==> config.mk <==
export PLATFORM = ihp-sg13g2
export DESIGN_NAME = n64_poll_scheduler
export DESIGN_NICKNAME = d
export VERILOG_FILES = /design/src/rtl/n64_pkg.sv /design/src/rtl/n64_resp_shifter.sv /design/src/rtl/n64_poll_scheduler.sv
export SDC_FILE = /design/constraint.sdc
export NUM_CORES = 1
export LEC_CHECK = 0
export BUFFER_PORTS_ARGS = -buffer_cell sg13g2_buf_2
export CORE_MARGIN = 17
export CORE_UTILIZATION = 30
export DETAILED_ROUTE_END_ITERATION = 16
export PLACE_DENSITY = 0.49
export SETUP_SLACK_MARGIN = 0.02
export SLEW_MARGIN = 10
export SYNTH_ARGS = -nofsm -noshare
export SYNTH_HDL_FRONTEND = slang
export SYNTH_SLANG_ARGS = --single-unit
==> constraint.sdc <==
create_clock -name clk -period 1.1 [get_ports clk]
set_input_delay 0.22 -clock clk [delete_from_list [all_inputs] [get_ports clk]]
set_output_delay 0.22 -clock clk [all_outputs]
set_load 0.1 [all_outputs]
==> src/rtl/n64_pkg.sv <==
// Shared types and constants for the N64 controller poll scheduler.
package n64_pkg;

  typedef enum logic [2:0] {IDLE, SEND, WAIT_TX, RECV, FAIL} poll_state_t;

  localparam logic [7:0] N64_CMD_POLL  = 8'h01;
  localparam int         N64_RESP_BITS = 32;

  // Bit positions inside btn_out = {A,B,Z,Start,DU,DD,DL,DR,L,R,CU,CD}
  localparam int BTN_A     = 11;
  localparam int BTN_B     = 10;
  localparam int BTN_Z     = 9;
  localparam int BTN_START = 8;
  localparam int BTN_DU    = 7;
  localparam int BTN_DD    = 6;
  localparam int BTN_DL    = 5;
  localparam int BTN_DR    = 4;
  localparam int BTN_L     = 3;
  localparam int BTN_R     = 2;
  localparam int BTN_CU    = 1;
  localparam int BTN_CD    = 0;

endpackage

==> src/rtl/n64_resp_shifter.sv <==
// MSB-first response shift register with bit counter; full once NBITS bits are in.
module n64_resp_shifter
  import n64_pkg::*;
#(
  parameter int NBITS = N64_RESP_BITS
) (
  input  logic                     clk,
  input  logic                     Reset,
  input  logic                     clear,
  input  logic                     shift,
  input  logic                     shift_bit,
  output logic [N64_RESP_BITS-1:0] sr,
  output logic [5:0]               count,
  output logic                     full
);

  always_ff @(posedge clk) begin
    if (!Reset) begin
      sr    <= '0;
      count <= '0;
    end else if (clear) begin
      count <= '0;
    end else if (shift) begin
      sr    <= {sr[N64_RESP_BITS-2:0], shift_bit};
      count <= count + 6'd1;
    end
  end

  assign full = (count == 6'(NBITS));

endmodule

==> src/rtl/n64_poll_scheduler.sv <==
// N64 link poll sequencer: periodic poll command, response capture, timeout/retry health.
// Optional N64_STICK_OUT_EN adds the stick_x/stick_y analog outputs.
//
// state   | meaning
// IDLE    | waiting for the poll period to expire
// SEND    | one-cycle tx_start to the encoder
// WAIT_TX | waiting for encoder tx_done (no timeout)
// RECV    | decoder enabled, collecting response bits
// FAIL    | response timed out; bump retry count
module n64_poll_scheduler
  import n64_pkg::*;
#(
  parameter int POLL_PERIOD  = 14583,
  parameter int RESP_BITS    = 32,
  parameter int RESP_TIMEOUT = 64,
  parameter int MAX_RETRY    = 3
) (
  input  logic        clk,
  input  logic        Reset,
  output logic        tx_start,
  output logic [7:0]  tx_cmd,
  input  logic        tx_done,
  output logic        rx_en,
  input  logic        rx_bit_valid,
  input  logic        rx_bit,
  output logic [11:0] btn_out,
  output logic        frame_valid,
  output logic        link_up,
  output logic        err_timeout
`ifdef N64_STICK_OUT_EN
  ,
  output logic [7:0]  stick_x,
  output logic [7:0]  stick_y
`endif
);

  localparam int PW = $clog2(POLL_PERIOD);
  localparam int TW = $clog2(RESP_TIMEOUT);
  localparam int RW = $clog2(MAX_RETRY + 1);

  localparam logic [2:0] ST_IDLE    = 3'(IDLE);
  localparam logic [2:0] ST_SEND    = 3'(SEND);
  localparam logic [2:0] ST_WAIT_TX = 3'(WAIT_TX);
  localparam logic [2:0] ST_RECV    = 3'(RECV);
  localparam logic [2:0] ST_FAIL    = 3'(FAIL);

  logic [2:0]               state;
  logic [PW-1:0]            period_cnt;
  logic [TW-1:0]            timer;
  logic [RW-1:0]            retry;
  logic [N64_RESP_BITS-1:0] sr;
  logic [5:0]               bit_count;
  logic                     full;
  logic                     period_hit;
  logic                     sh_clear;
  logic                     sh_shift;

  assign period_hit = (period_cnt == PW'(POLL_PERIOD - 1));
  assign sh_clear   = (state == ST_WAIT_TX) && tx_done;
  assign sh_shift   = (state == ST_RECV) && rx_bit_valid && !full;

  n64_resp_shifter #(
    .NBITS(RESP_BITS)
  ) u_shifter (
    .clk      (clk),
    .Reset    (Reset),
    .clear    (sh_clear),
    .shift    (sh_shift),
    .shift_bit(rx_bit),
    .sr       (sr),
    .count    (bit_count),
    .full     (full)
  );

  // The period counter free-runs in every state so the poll rate never drifts.
  always_ff @(posedge clk) begin
    if (!Reset) begin
      state       <= ST_IDLE;
      period_cnt  <= '0;
      timer       <= '0;
      retry       <= '0;
      btn_out     <= '0;
      frame_valid <= 1'b0;
      link_up     <= 1'b0;
`ifdef N64_STICK_OUT_EN
      stick_x     <= '0;
      stick_y     <= '0;
`endif
    end else begin
      frame_valid <= 1'b0;
      if (period_hit) period_cnt <= '0;
      else            period_cnt <= period_cnt + PW'(1);

      case (state)
        ST_IDLE:    if (period_hit) state <= ST_SEND;
        ST_SEND:    state <= ST_WAIT_TX;
        ST_WAIT_TX: begin
          if (tx_done) begin
            state <= ST_RECV;
            timer <= '0;
          end
        end
        ST_RECV: begin
          if (full) begin
            btn_out     <= {sr[31:24], sr[21:18]};
`ifdef N64_STICK_OUT_EN
            stick_x     <= sr[15:8];
            stick_y     <= sr[7:0];
`endif
            frame_valid <= 1'b1;
            link_up     <= 1'b1;
            retry       <= '0;
            state       <= ST_IDLE;
          end else if (rx_bit_valid) begin
            timer <= '0;
          end else if (timer == TW'(RESP_TIMEOUT - 1)) begin
            state <= ST_FAIL;
          end else begin
            timer <= timer + TW'(1);
          end
        end
        ST_FAIL: begin
          state <= ST_IDLE;
          if (retry >= RW'(MAX_RETRY - 1)) begin
            retry   <= RW'(MAX_RETRY);
            link_up <= 1'b0;
            btn_out <= '0;
`ifdef N64_STICK_OUT_EN
            stick_x <= '0;
            stick_y <= '0;
`endif
          end else begin
            retry <= retry + RW'(1);
          end
        end
        default: state <= ST_IDLE;
      endcase
    end
  end

  assign tx_start    = (state == ST_SEND);
  assign rx_en       = (state == ST_RECV);
  assign err_timeout = (state == ST_FAIL);
  assign tx_cmd      = N64_CMD_POLL;

  // Response bits that carry no output in this build.
  logic unused_bits;
`ifdef N64_STICK_OUT_EN
  assign unused_bits = ^{sr[23:22], sr[17:16], bit_count};
`else
  assign unused_bits = ^{sr[23:22], sr[17:0], bit_count};
`endif

endmodule

==> results of run 1 <==
==> registers in the layout (all words and copies together) (netlist names) <==
signal	flops
u_shifter.count	6
link_up	1
frame_valid	1
btn_out	12
timer	6
retry	2
state	3
u_shifter.sr	32
period_cnt	14
==> metal layers <==
metal | routed length (um) | track usage, % | up-vias
Metal1 | - | - | 1769
Metal2 | 6380 | 11.9 | 1384
Metal3 | 4930 | 7.31 | 38
Metal5 | 0 | 0 | -
Metal4 | 290 | 0.275 | 0
==> how the worst max path moves through the flow <==
stage                       end  slack [ns]  cells past startpoint
3_3_place_gp           timer[2]       -0.04                      6
4_1_cts                tx_start       -0.03                      4
5_1_grt        u_shifter.sr[25]       -0.12                      8
3_5_place_dp           timer[2]       -0.06                      6
6_report             btn_out[1]       -0.01                      7
2_1_floorplan          tx_start        0.06                      3
==> synth_stat cells (5+ instances only) <==
cell type and instances:
dfrbpq_1 77, nand3_1 48, o21ai_1 47, a21oi_1 45
inv_1 29, nor2_1 25, nand2_1 18, buf_1 16
nor3_1 13, nand4_1 10, xnor2_1 10, buf_2 7
buf_8 6, nand2b_1 6, nor4_1 6, xor2_1 5
==> repair_timing <==
| action | CTS | global route |
|---|---|---|
| endpoints found under the hold margin | 0 | 0 |
| gates cloned | 0 | 0 |
| pin swaps | 32 | 36 |
| resized for setup | 40 | 29 |
| endpoints found under the setup margin | 45 | 76 |
| setup buffers | 15 | 20 |
==> kinds of logic after synthesis <==
group,Yosys count
multiplexers,1
AND/OR/NAND/NOR,145
flip-flops,77
other,2
buffers and inverters,62
AO/OA/AOI/OAI,100
XOR/XNOR,15
==> power groups by stage <==
stage               combinational, mW  clock, mW  sequential (mW)
detailed placement              0.182          0             3.84
global route                    0.212       3.28             3.80
global placement                0.183          0             3.84
CTS                             0.185       3.17             3.80
floorplan                       0.140          0             3.84
finish                          0.193       3.10             3.81
==> critical path: stages (launching register included) <==
cell	delay (ns)
dfrbpq_2	0.18
buf_1	0.07
or4_2	0.25
nor4_2	0.15
buf_2	0.14
buf_8	0.10
nand2_2	0.05
o21ai_1	0.04
==> cell type report <==
cell class	instances	share of cell area (%)
Inverter	29	1.74
Tie cell	85	6.49
Timing Repair Buffer	130	15.9
Sequential cell	77	39.9
Multi-Input combinational cell	261	28.0
Clock inverter	3	0.172
Clock buffer	17	7.89
==> stage by stage <==
stage	total power [mW]	setup TNS [ns]	cell area, um^2
final	7.09	-0.0384	9500
after floorplan	3.98	0	7440
after global placement	4.02	-0.0373	8020
after global routing	7.30	-3.26	9500
after CTS	7.16	-0.0814	9160
after detailed placement	4.02	-0.478	8020
==> placed cells by master (no fill, tap or decap), types with 7 or more instances in the layout <==
master	n
buf_16	21
buf_8	19
nand2_2	9
buf_2	35
nor3_2	7
nor2_1	23
o21ai_1	47
xnor2_1	10
buf_1	70
inv_1	30
a21oi_1	41
tielo	7
dfrbpq_2	8
dfrbpq_1	69
nand3_1	48
nand2_1	9
nand4_1	10
tiehi	78
==> summary.md, run 1 <==
| Metric | Value |
|---|---|
| Starting Density | `30.9%` |
| DIE AREA | `between 0.03 and 0.04 mm^2` |
| TritonCTS Buffers | `17` |
| Sequential cell area | `0.00379 mm^2` |
| Min-delay src | `rx_bit` |
| Cts hold-fix bufs | `0` |
| Min Hold Slack | `approximately 0.11 ns` |
| Pins over their fanout limit | `1` |
| Post-synthesis xor/xnor area fraction | `approximately 3.2%` |
| Kind of start point of the critical path | `flip-flop` |
| Largest family of logic cells by synthesized area | `simple AND/OR/NAND/NOR gates` |
| Power share of the clock group | `a little over two fifths` |
| Post-synthesis mux area share | `0.266%` |
| Synth top area share | `between 50% and 60%` |
| Die height | `roughly 180 um` |
| Die W | `around 180 um` |
| Top cell type by total area after synthesis | `dfrbpq_1` |
| Gr usage total | `4.74%` |
| Simple-gate area share of the yosys netlist | `around a fifth` |
| Critical path startpoint | `u_shifter.count[2]` |
| Mapped Area | `between 0.006 and 0.007 mm^2` |
| Min-Delay Path Depth | `3` |
| Sequential fraction of the synthesis area | `between 50% and 60%` |
| Routability cong. | `around 0.45` |
| Vias per inst | `5.30` |
| Type of the worst setup path | `flip-flop to flip-flop` |
| Sequential group share of total power | `a little over half` |
| # setup viols final | `7` |
| CTS Buffer Depth | `2` |
| Routed wire length | `around 12,000 um` |
| Syn. warnings | `1` |
| Post-Layout Cell Count | `602` |
| Tcrit/Tclk final | `101%` |
| P&R area growth vs syn | `39.0%` |
| Core Area | `about 0.022 mm^2` |
| Worst VDD drop | `about 19 mV` |
| Clock sink total | `77` |
| Min Tclk post-route | `around 1.1 ns` |
| Mapped Cells | `402` |
| #FFs+latches synth | `between 70 and 80` |
| Fillcell total | `1,346` |
| Clock root cell | `buf_8` |
| WL/cell | `between 15 and 20 um` |
| Final ANT Viol Nets | `0` |
| Total iterations of the first detailed-routing run | `4` |
| 1st-iter DRT viols | `about 140` |
| Comb power frac | `~2.7%` |
| R2r startpoint | `u_shifter.count[2]` |
| # DRC | `0` |
| Net Sw Frac | `15.1%` |
| Top area cells in the synthesized netlist | `dfrbpq_1, nand3_1, o21ai_1` |
| Initial antenna violation count | `0` |
| Flop-to-flop setup slack | `-0.01 ns` |
| Nets | `approximately 600` |
| PnR worst setup slack | `-0.00951 ns` |
| Fin. max-slew vios | `0` |
| Vias in the first global route | `3,296` |
| First-pass GRT wire length | `about 19,000 um` |
| N_taps | `0` |
| Power density over the cells | `approximately 750 mW/mm^2` |
| Worst slack, placed | `-0.0616 ns` |
| FMAX | `approximately 900 MHz` |
| WP data required | `1.26 ns` |
| Layout cell share with drive strength beyond 1 | `roughly a fifth` |
| Hold EP | `u_shifter.sr[0]` |
| Outcome | `finished with violations` |
| Critical Path Fanout Max | `8` |
| Multi-input gate area | `0.00266 mm^2` |
| Setup crit end kind | `flip-flop` |
| Placed Cells | `549` |
| Htree depth | `4` |
| Row count | `39` |
| Hold Fails Final Rpt | `0` |
| Worst-Margin Slew | `~0.22 ns` |
| RSZ-0062 raised after global routing | `yes` |
| CTS tree | `done` |
| Compound-cell area share of the yosys netlist | `between 10 and 15%` |
| Netlist cell types | `32` |
| Worst-Skew Late Latency | `between 0.2 and 0.3 ns` |
| DR vias | `3,191` |
| Internal power | `6.02 mW` |
| Max Cap Violations | `0` |
| Leak | `~850 nW` |
| Reg-to-reg critical path endpoint | `btn_out[1]` |
| Clock slew at reported path FFs | `roughly 0.03 ns` |
| IO Count | `30` |
| Switching Power | `approximately 1.1 mW` |
| Syn avg cell area | `between 15 and 20 um^2` |
| Worst slew margin | `around 91%` |
| Port Buffers | `21` |
| Worst EP arrival | `1.27 ns` |
| Share of the core filled with cells | `42.9%` |
| Worst Skew | `0.00764 ns` |
| Failing checks | `fanout limit, setup timing` |
| Hold WC Path Type | `input port to flip-flop` |
| Post-DP HPWL | `between 8000 and 9000 um` |
| Total congestion overflow | `0` |
| Largest net degree at the start of global routing | `17` |
| Ant diodes | `0` |
| Reg2Reg Depth | `7` |
| Top FF cell, synth | `dfrbpq_1` |
No activity file was read; power rests on OpenSTA's default activity.
==> run 2, diff against run 1 <==
Settings changed: SETUP_SLACK_MARGIN 0.02 to 0.15.
==> summary.md, run 2 (synthesized netlist as in run 1, its figures left out) <==
| Metric | Value |
|---|---|
| Commonest cells after routing, fill and taps aside | `buf_1, tiehi, dfrbpq_1` |
| Post-Layout Cell Count | `about 630` |
| 1st-iter DRT viols | `between 150 and 200` |
| Flip-flop count of the largest register after layout | `32` |
| Ant diodes | `0` |
| Initial antenna violation count | `0` |
| Post-DP HPWL | `8180 um` |
| Htree depth | `4` |
| Area post-placement | `between 0.008 and 0.009 mm^2` |
| Biggest regs | `u_shifter.sr (32), period_cnt (14), btn_out (12)` |
| Metal2 Use GR | `12.3%` |
| Kind of start point of the critical path | `flip-flop` |
| DR vias | `about 3,300` |
| Type of the worst setup path | `flip-flop to flip-flop` |
| Net Sw Frac | `between 10% and 20%` |
| Critical path startpoint | `state[2]` |
| Fillcell total | `1,320` |
| Fin. max-slew vios | `0` |
| Worst slew margin | `slightly above 90%` |
| P&R area growth vs syn | `48.8%` |
| PnR worst setup slack | `a little over 0.003 ns` |
| GR Layer Usage Metal3 | `7.72%` |
| FMAX | `912 MHz` |
| Most common cell after layout, fill and taps aside | `buf_1` |
| Clock slew at reported path FFs | `0.03 ns` |
| Failing checks | `fanout limit` |
| Min Hold Slack | `about 0.11 ns` |
| Power density over the cells | `approximately 720 mW/mm^2` |
| Starting Density | `30.9%` |
| RSZ-0062 raised after global routing | `yes` |
| CTS Buffer Depth | `2` |
| N_taps | `0` |
| Clock sink total | `between 70 and 80` |
| Placed Cells | `roughly 550` |
| Comb power frac | `just under 3%` |
| # setup viols final | `0` |
| Routed wire length | `about 12,000 um` |
| WL/cell | `approximately 19 um` |
| Die height | `between 150 and 200 um` |
| First-pass GRT wire length | `about 19,000 um` |
| Reg2Reg Depth | `7` |
| Reg-to-reg critical path endpoint | `u_shifter.sr[30]` |
| Internal power | `6.15 mW` |
| Final ANT Viol Nets | `0` |
| Sequential group share of total power | `between 50% and 60%` |
| Metal4 Usage GRT | `0%` |
| Gr usage total | `approximately 5%` |
| Power share of the clock group | `between 40% and 50%` |
| Final instance area | `0.0102 mm^2` |
| DIE AREA | `between 0.03 and 0.04 mm^2` |
| TritonCTS Buffers | `17` |
| Setup crit end kind | `flip-flop` |
| Largest net degree at the start of global routing | `17` |
| Flop-to-flop setup slack | `just over 0.003 ns` |
| Worst-Margin Slew | `~0.21 ns` |
| Worst Setup EP | `u_shifter.sr[30]` |
| Worst EP arrival | `roughly 1.3 ns` |
| WP data required | `between 1 and 1.5 ns` |
| # DRC | `0` |
| Layout cell share with drive strength beyond 1 | `about a quarter` |
| Switching Power | `1.13 mW` |
| Core Area | `0.0221 mm^2` |
| Vias in the first global route | `3,332` |
| Total iterations of the first detailed-routing run | `4` |
| IO Count | `30` |
| Pins over their fanout limit | `1` |
| Row count | `39` |
| Die W | `around 180 um` |
| Clock root cell | `buf_8` |
| CTS tree | `done` |
| Leak | `just over 800 nW` |
| Worst VDD drop | `~16 mV` |
| Min Tclk post-route | `approximately 1.1 ns` |
| Worst-Skew Late Latency | `approximately 0.30 ns` |
| Hold Fails Final Rpt | `0` |
| Total congestion overflow | `0` |
| Vias per inst | `between 5 and 6` |
| R2r startpoint | `state[2]` |
| Outcome | `finished with violations` |
| Hold WC Path Type | `input port to flip-flop` |
| Worst slack, placed | `-0.0376 ns` |
| Worst Skew | `0.00731 ns` |
| Port Buffers | `21` |
| Nets | `between 600 and 700` |
| Cts hold-fix bufs | `0` |
| Tcrit/Tclk final | `between 90% and 100%` |
| Routability cong. | `between 0.4 and 0.5` |
| Grt peak-use layer | `Metal2` |
| Max Cap Violations | `0` |
| Top reg by flops | `u_shifter.sr` |
| Critical Path Fanout Max | `8` |
==> run 2: cell type report <==
| cell class | count | area (um^2) | area share, % |
|---|---|---|---|
| clock buffer | 28 | 829 | 8.15 |
| tie | 85 | 617 | 6.07 |
| sequential | 77 | 3790 | 37.2 |
| multi-input combinational | 261 | 2760 | 27.2 |
| clock inverter | 3 | 16.3 | 0.161 |
| inverter | 29 | 176 | 1.73 |
| timing repair buffer | 151 | 1980 | 19.5 |
==> run 2: per-layer routing <==
metal / vias to the layer above / part of all wire, % / wire, um
Metal1: 1829 / - / -
Metal2: 1427 / 57 / 6840
Metal3: 23 / 42 / 5120
Metal4: 0 / 0.99 / 120
Metal5: - / 0 / 0
==> run 2: timing repair <==
action / CTS / global route
setup endpoints to repair: 80 / 87
setup buffers: 30 / 25
endpoints found under the hold margin: 0 / 0
cloned: 0 / 0
pin swaps: 77 / 34
resized for setup: 82 / 41
==> run 2: critical path, cell delays in order, from the launching register on <==
cell and delay, ns:
dfrbpq_2 0.20, nand3b_1 0.14, buf_8 0.12, a21o_2 0.16, buf_8 0.11, buf_16 0.08, o21ai_1 0.08, a21oi_1 0.08
==> run 2: metrics by stage <==
stage	util [%]	total power [mW]	TNS, ns
2_1_floorplan	-	3.98	0
3_3_place_gp	36.5	4.02	0
3_5_place_dp	36.5	4.02	-0.0569
4_1_cts	43.8	7.35	-0.0275
5_1_grt	45.9	7.49	-3.58
6_report	45.9	7.27	0
==> run 2: worst min-delay path by stage <==
stage,from,endpoint,cells past startpoint
3_3_place_gp,u_shifter.sr[31],btn_out[11],2
6_report,rx_bit,u_shifter.sr[0],3
4_1_cts,rx_bit,u_shifter.sr[0],3
5_1_grt,rx_bit,u_shifter.sr[0],3
3_5_place_dp,u_shifter.sr[31],btn_out[11],2
2_1_floorplan,u_shifter.sr[31],btn_out[11],2
==> run 2: power groups by stage <==
stage,Combinational [mW],Clock [mW],Sequential (mW)
floorplan,0.143,0,3.84
global placement,0.185,0,3.84
detailed placement,0.185,0,3.84
CTS,0.200,3.34,3.80
global route,0.230,3.45,3.80
finish,0.209,3.26,3.81
==> run 3, diff against run 2 <==
Settings changed: SKIP_CTS_REPAIR_TIMING set to 1.
Clock period 1.1 ns to 0.9 ns, I/O delays scaled along.
==> summary.md, run 3 (synthesized netlist as in run 1, its figures left out) <==
| Metric | Value |
|---|---|
| DIE AREA | `~0.034 mm^2` |
| Htree depth | `4` |
| Starting Density | `between 30% and 40%` |
| Most common cell after layout, fill and taps aside | `buf_1` |
| CTS tree | `done` |
| # setup viols final | `80` |
| IO Count | `30` |
| Hold WC Path Type | `input port to flip-flop` |
| Worst VDD drop | `11.3 mV` |
| Metal4 Usage GRT | `0%` |
| Final ANT Viol Nets | `0` |
| Worst slew margin | `92.3%` |
| Reg2Reg Depth | `7` |
| Worst-Margin Slew | `about 0.19 ns` |
| Die W | `around 180 um` |
| Final setup TNS | `-10.13 ns` |
| Clock sink total | `between 70 and 80` |
| Metal2 Use GR | `11.9%` |
| Top reg by flops | `u_shifter.sr` |
| Routed wl Metal4 | `~150 um` |
| N_taps | `0` |
| Min Tclk post-route | `roughly 1.1 ns` |
| RSZ-0062 raised after global routing | `yes` |
| Post-DP HPWL | `slightly below 9000 um` |
| Clock root cell | `buf_8` |
| WL/cell | `around 19 um` |
| Leak | `slightly above 800 nW` |
| Comb power frac | `under 10%` |
| Nets | `between 600 and 700` |
| Power share of the clock group | `between 40% and 50%` |
| Ant diodes | `0` |
| First-pass GRT wire length | `around 19,000 um` |
| Tcrit/Tclk final | `125%` |
| Max Cap Violations | `0` |
| Hold EP | `u_shifter.sr[0]` |
| Vias per inst | `5.09` |
| Sequential group share of total power | `51.9%` |
| Critical Path Fanout Max | `5` |
| Power density over the cells | `about 850 mW/mm^2` |
| R2r startpoint | `u_shifter.count[1]` |
| TritonCTS Buffers | `17` |
| Fin. max-slew vios | `0` |
| Largest net degree at the start of global routing | `17` |
| Type of the worst setup path | `flip-flop to output pin` |
| Worst slack, placed | `-0.189 ns` |
| Post-Layout Cell Count | `approximately 640` |
| # DRC | `0` |
| Worst EP arrival | `about 0.94 ns` |
| Internal power | `about 7.5 mW` |
| Setup crit end kind | `output pin` |
| Total power | `between 8 and 9 mW` |
| Critical path startpoint | `state[1]` |
| Placed Cells | `~580` |
| GR Layer Usage Metal3 | `7.80%` |
| Flop-to-flop setup slack | `-0.18 ns` |
| Row count | `39` |
| Routed wire length | `12,300 um` |
| Area post-placement | `about 0.0087 mm^2` |
| CTS Buffer Depth | `2` |
| Clock slew at reported path FFs | `0.03 ns` |
| Kind of start point of the critical path | `flip-flop` |
| Worst Skew | `a little under 0.004 ns` |
| Biggest regs | `u_shifter.sr (32), period_cnt (14), btn_out (12)` |
| Reg-to-reg critical path endpoint | `timer[0]` |
| Vias in the first global route | `roughly 3,300` |
| Routability cong. | `0.453` |
| Worst-Skew Late Latency | `0.29 ns` |
| Hold Fails Final Rpt | `0` |
| 1st-iter DRT viols | `between 100 and 150` |
| WP data required | `0.72 ns` |
| Switching Power | `between 1 and 1.5 mW` |
| PnR worst setup slack | `-0.223 ns` |
| Routed wire length on Metal3 | `around 5200 um` |
| Net Sw Frac | `between 10% and 20%` |
| Metal2 WL | `about 7000 um` |
| P&R area growth vs syn | `54.2%` |
| Final instance area | `between 0.01 and 0.015 mm^2` |
| Min-delay src | `rx_bit` |
| Gr usage total | `4.82%` |
| Failing checks | `fanout limit, setup timing` |
| Min-Delay Path Depth | `3` |
| Total iterations of the first detailed-routing run | `4` |
| FMAX | `890 MHz` |
| DR vias | `3,242` |
| Outcome | `finished with violations` |
| Core Area | `between 0.02 and 0.025 mm^2` |
| Flip-flop count of the largest register after layout | `32` |
| Total congestion overflow | `0` |
| Commonest cells after routing, fill and taps aside | `buf_1, tiehi, dfrbpq_1` |
| Grt peak-use layer | `Metal2` |
| Die height | `185 um` |
| Pins over their fanout limit | `1` |
| Initial antenna violation count | `0` |
| Port Buffers | `21` |
| Layout cell share with drive strength beyond 1 | `a little over a quarter` |
[run 3: metrics by stage]
stage               util [%]  hold slack, ns
floorplan                  -           0.263
finish                  47.6          0.0790
global route            47.6          0.0672
CTS                     43.0          0.0679
global placement        39.1           0.280
detailed placement      39.1           0.287
[run 3: final cells by class]
cell class	count	area [um^2]
repair buffers	153	2350
multi-input cells	261	2740
tie cells	85	617
fillers	1297	11600
clock inverters	3	16.3
flip-flops and latches	77	3820
inverters	29	165
clock buffers	29	836
[run 3: worst max path at each step]
stage / end / slack (ns) / cells past startpoint
after floorplan: u_shifter.sr[3] / -0.10 / 7
after global placement: u_shifter.sr[21] / -0.17 / 7
after detailed placement: u_shifter.sr[23] / -0.19 / 7
after CTS: rx_en / -0.31 / 5
after global routing: tx_start / -0.30 / 4
final: tx_start / -0.22 / 4
[run 3: worst max-delay path: stages, from the launching register on]
cell and delay (ns):
dfrbpq_2 0.21, buf_8 0.09, buf_8 0.07, nor3_2 0.15, buf_16 0.13
[run 3: power groups by stage]
| stage | Clock, mW | Sequential, mW | Combinational, mW |
|---|---|---|---|
| after detailed placement | 0 | 4.69 | 0.264 |
| after floorplan | 0 | 4.69 | 0.182 |
| after global placement | 0 | 4.69 | 0.264 |
| after global routing | 4.26 | 4.65 | 0.301 |
| after CTS | 4.13 | 4.65 | 0.264 |
| final | 4.03 | 4.66 | 0.276 |
[run 3: metal layers]
layer	vias up	part of all wire, %
Metal1	1821	-
Metal2	1392	56
Metal3	29	42
Metal4	0	1.2
Metal5	-	0
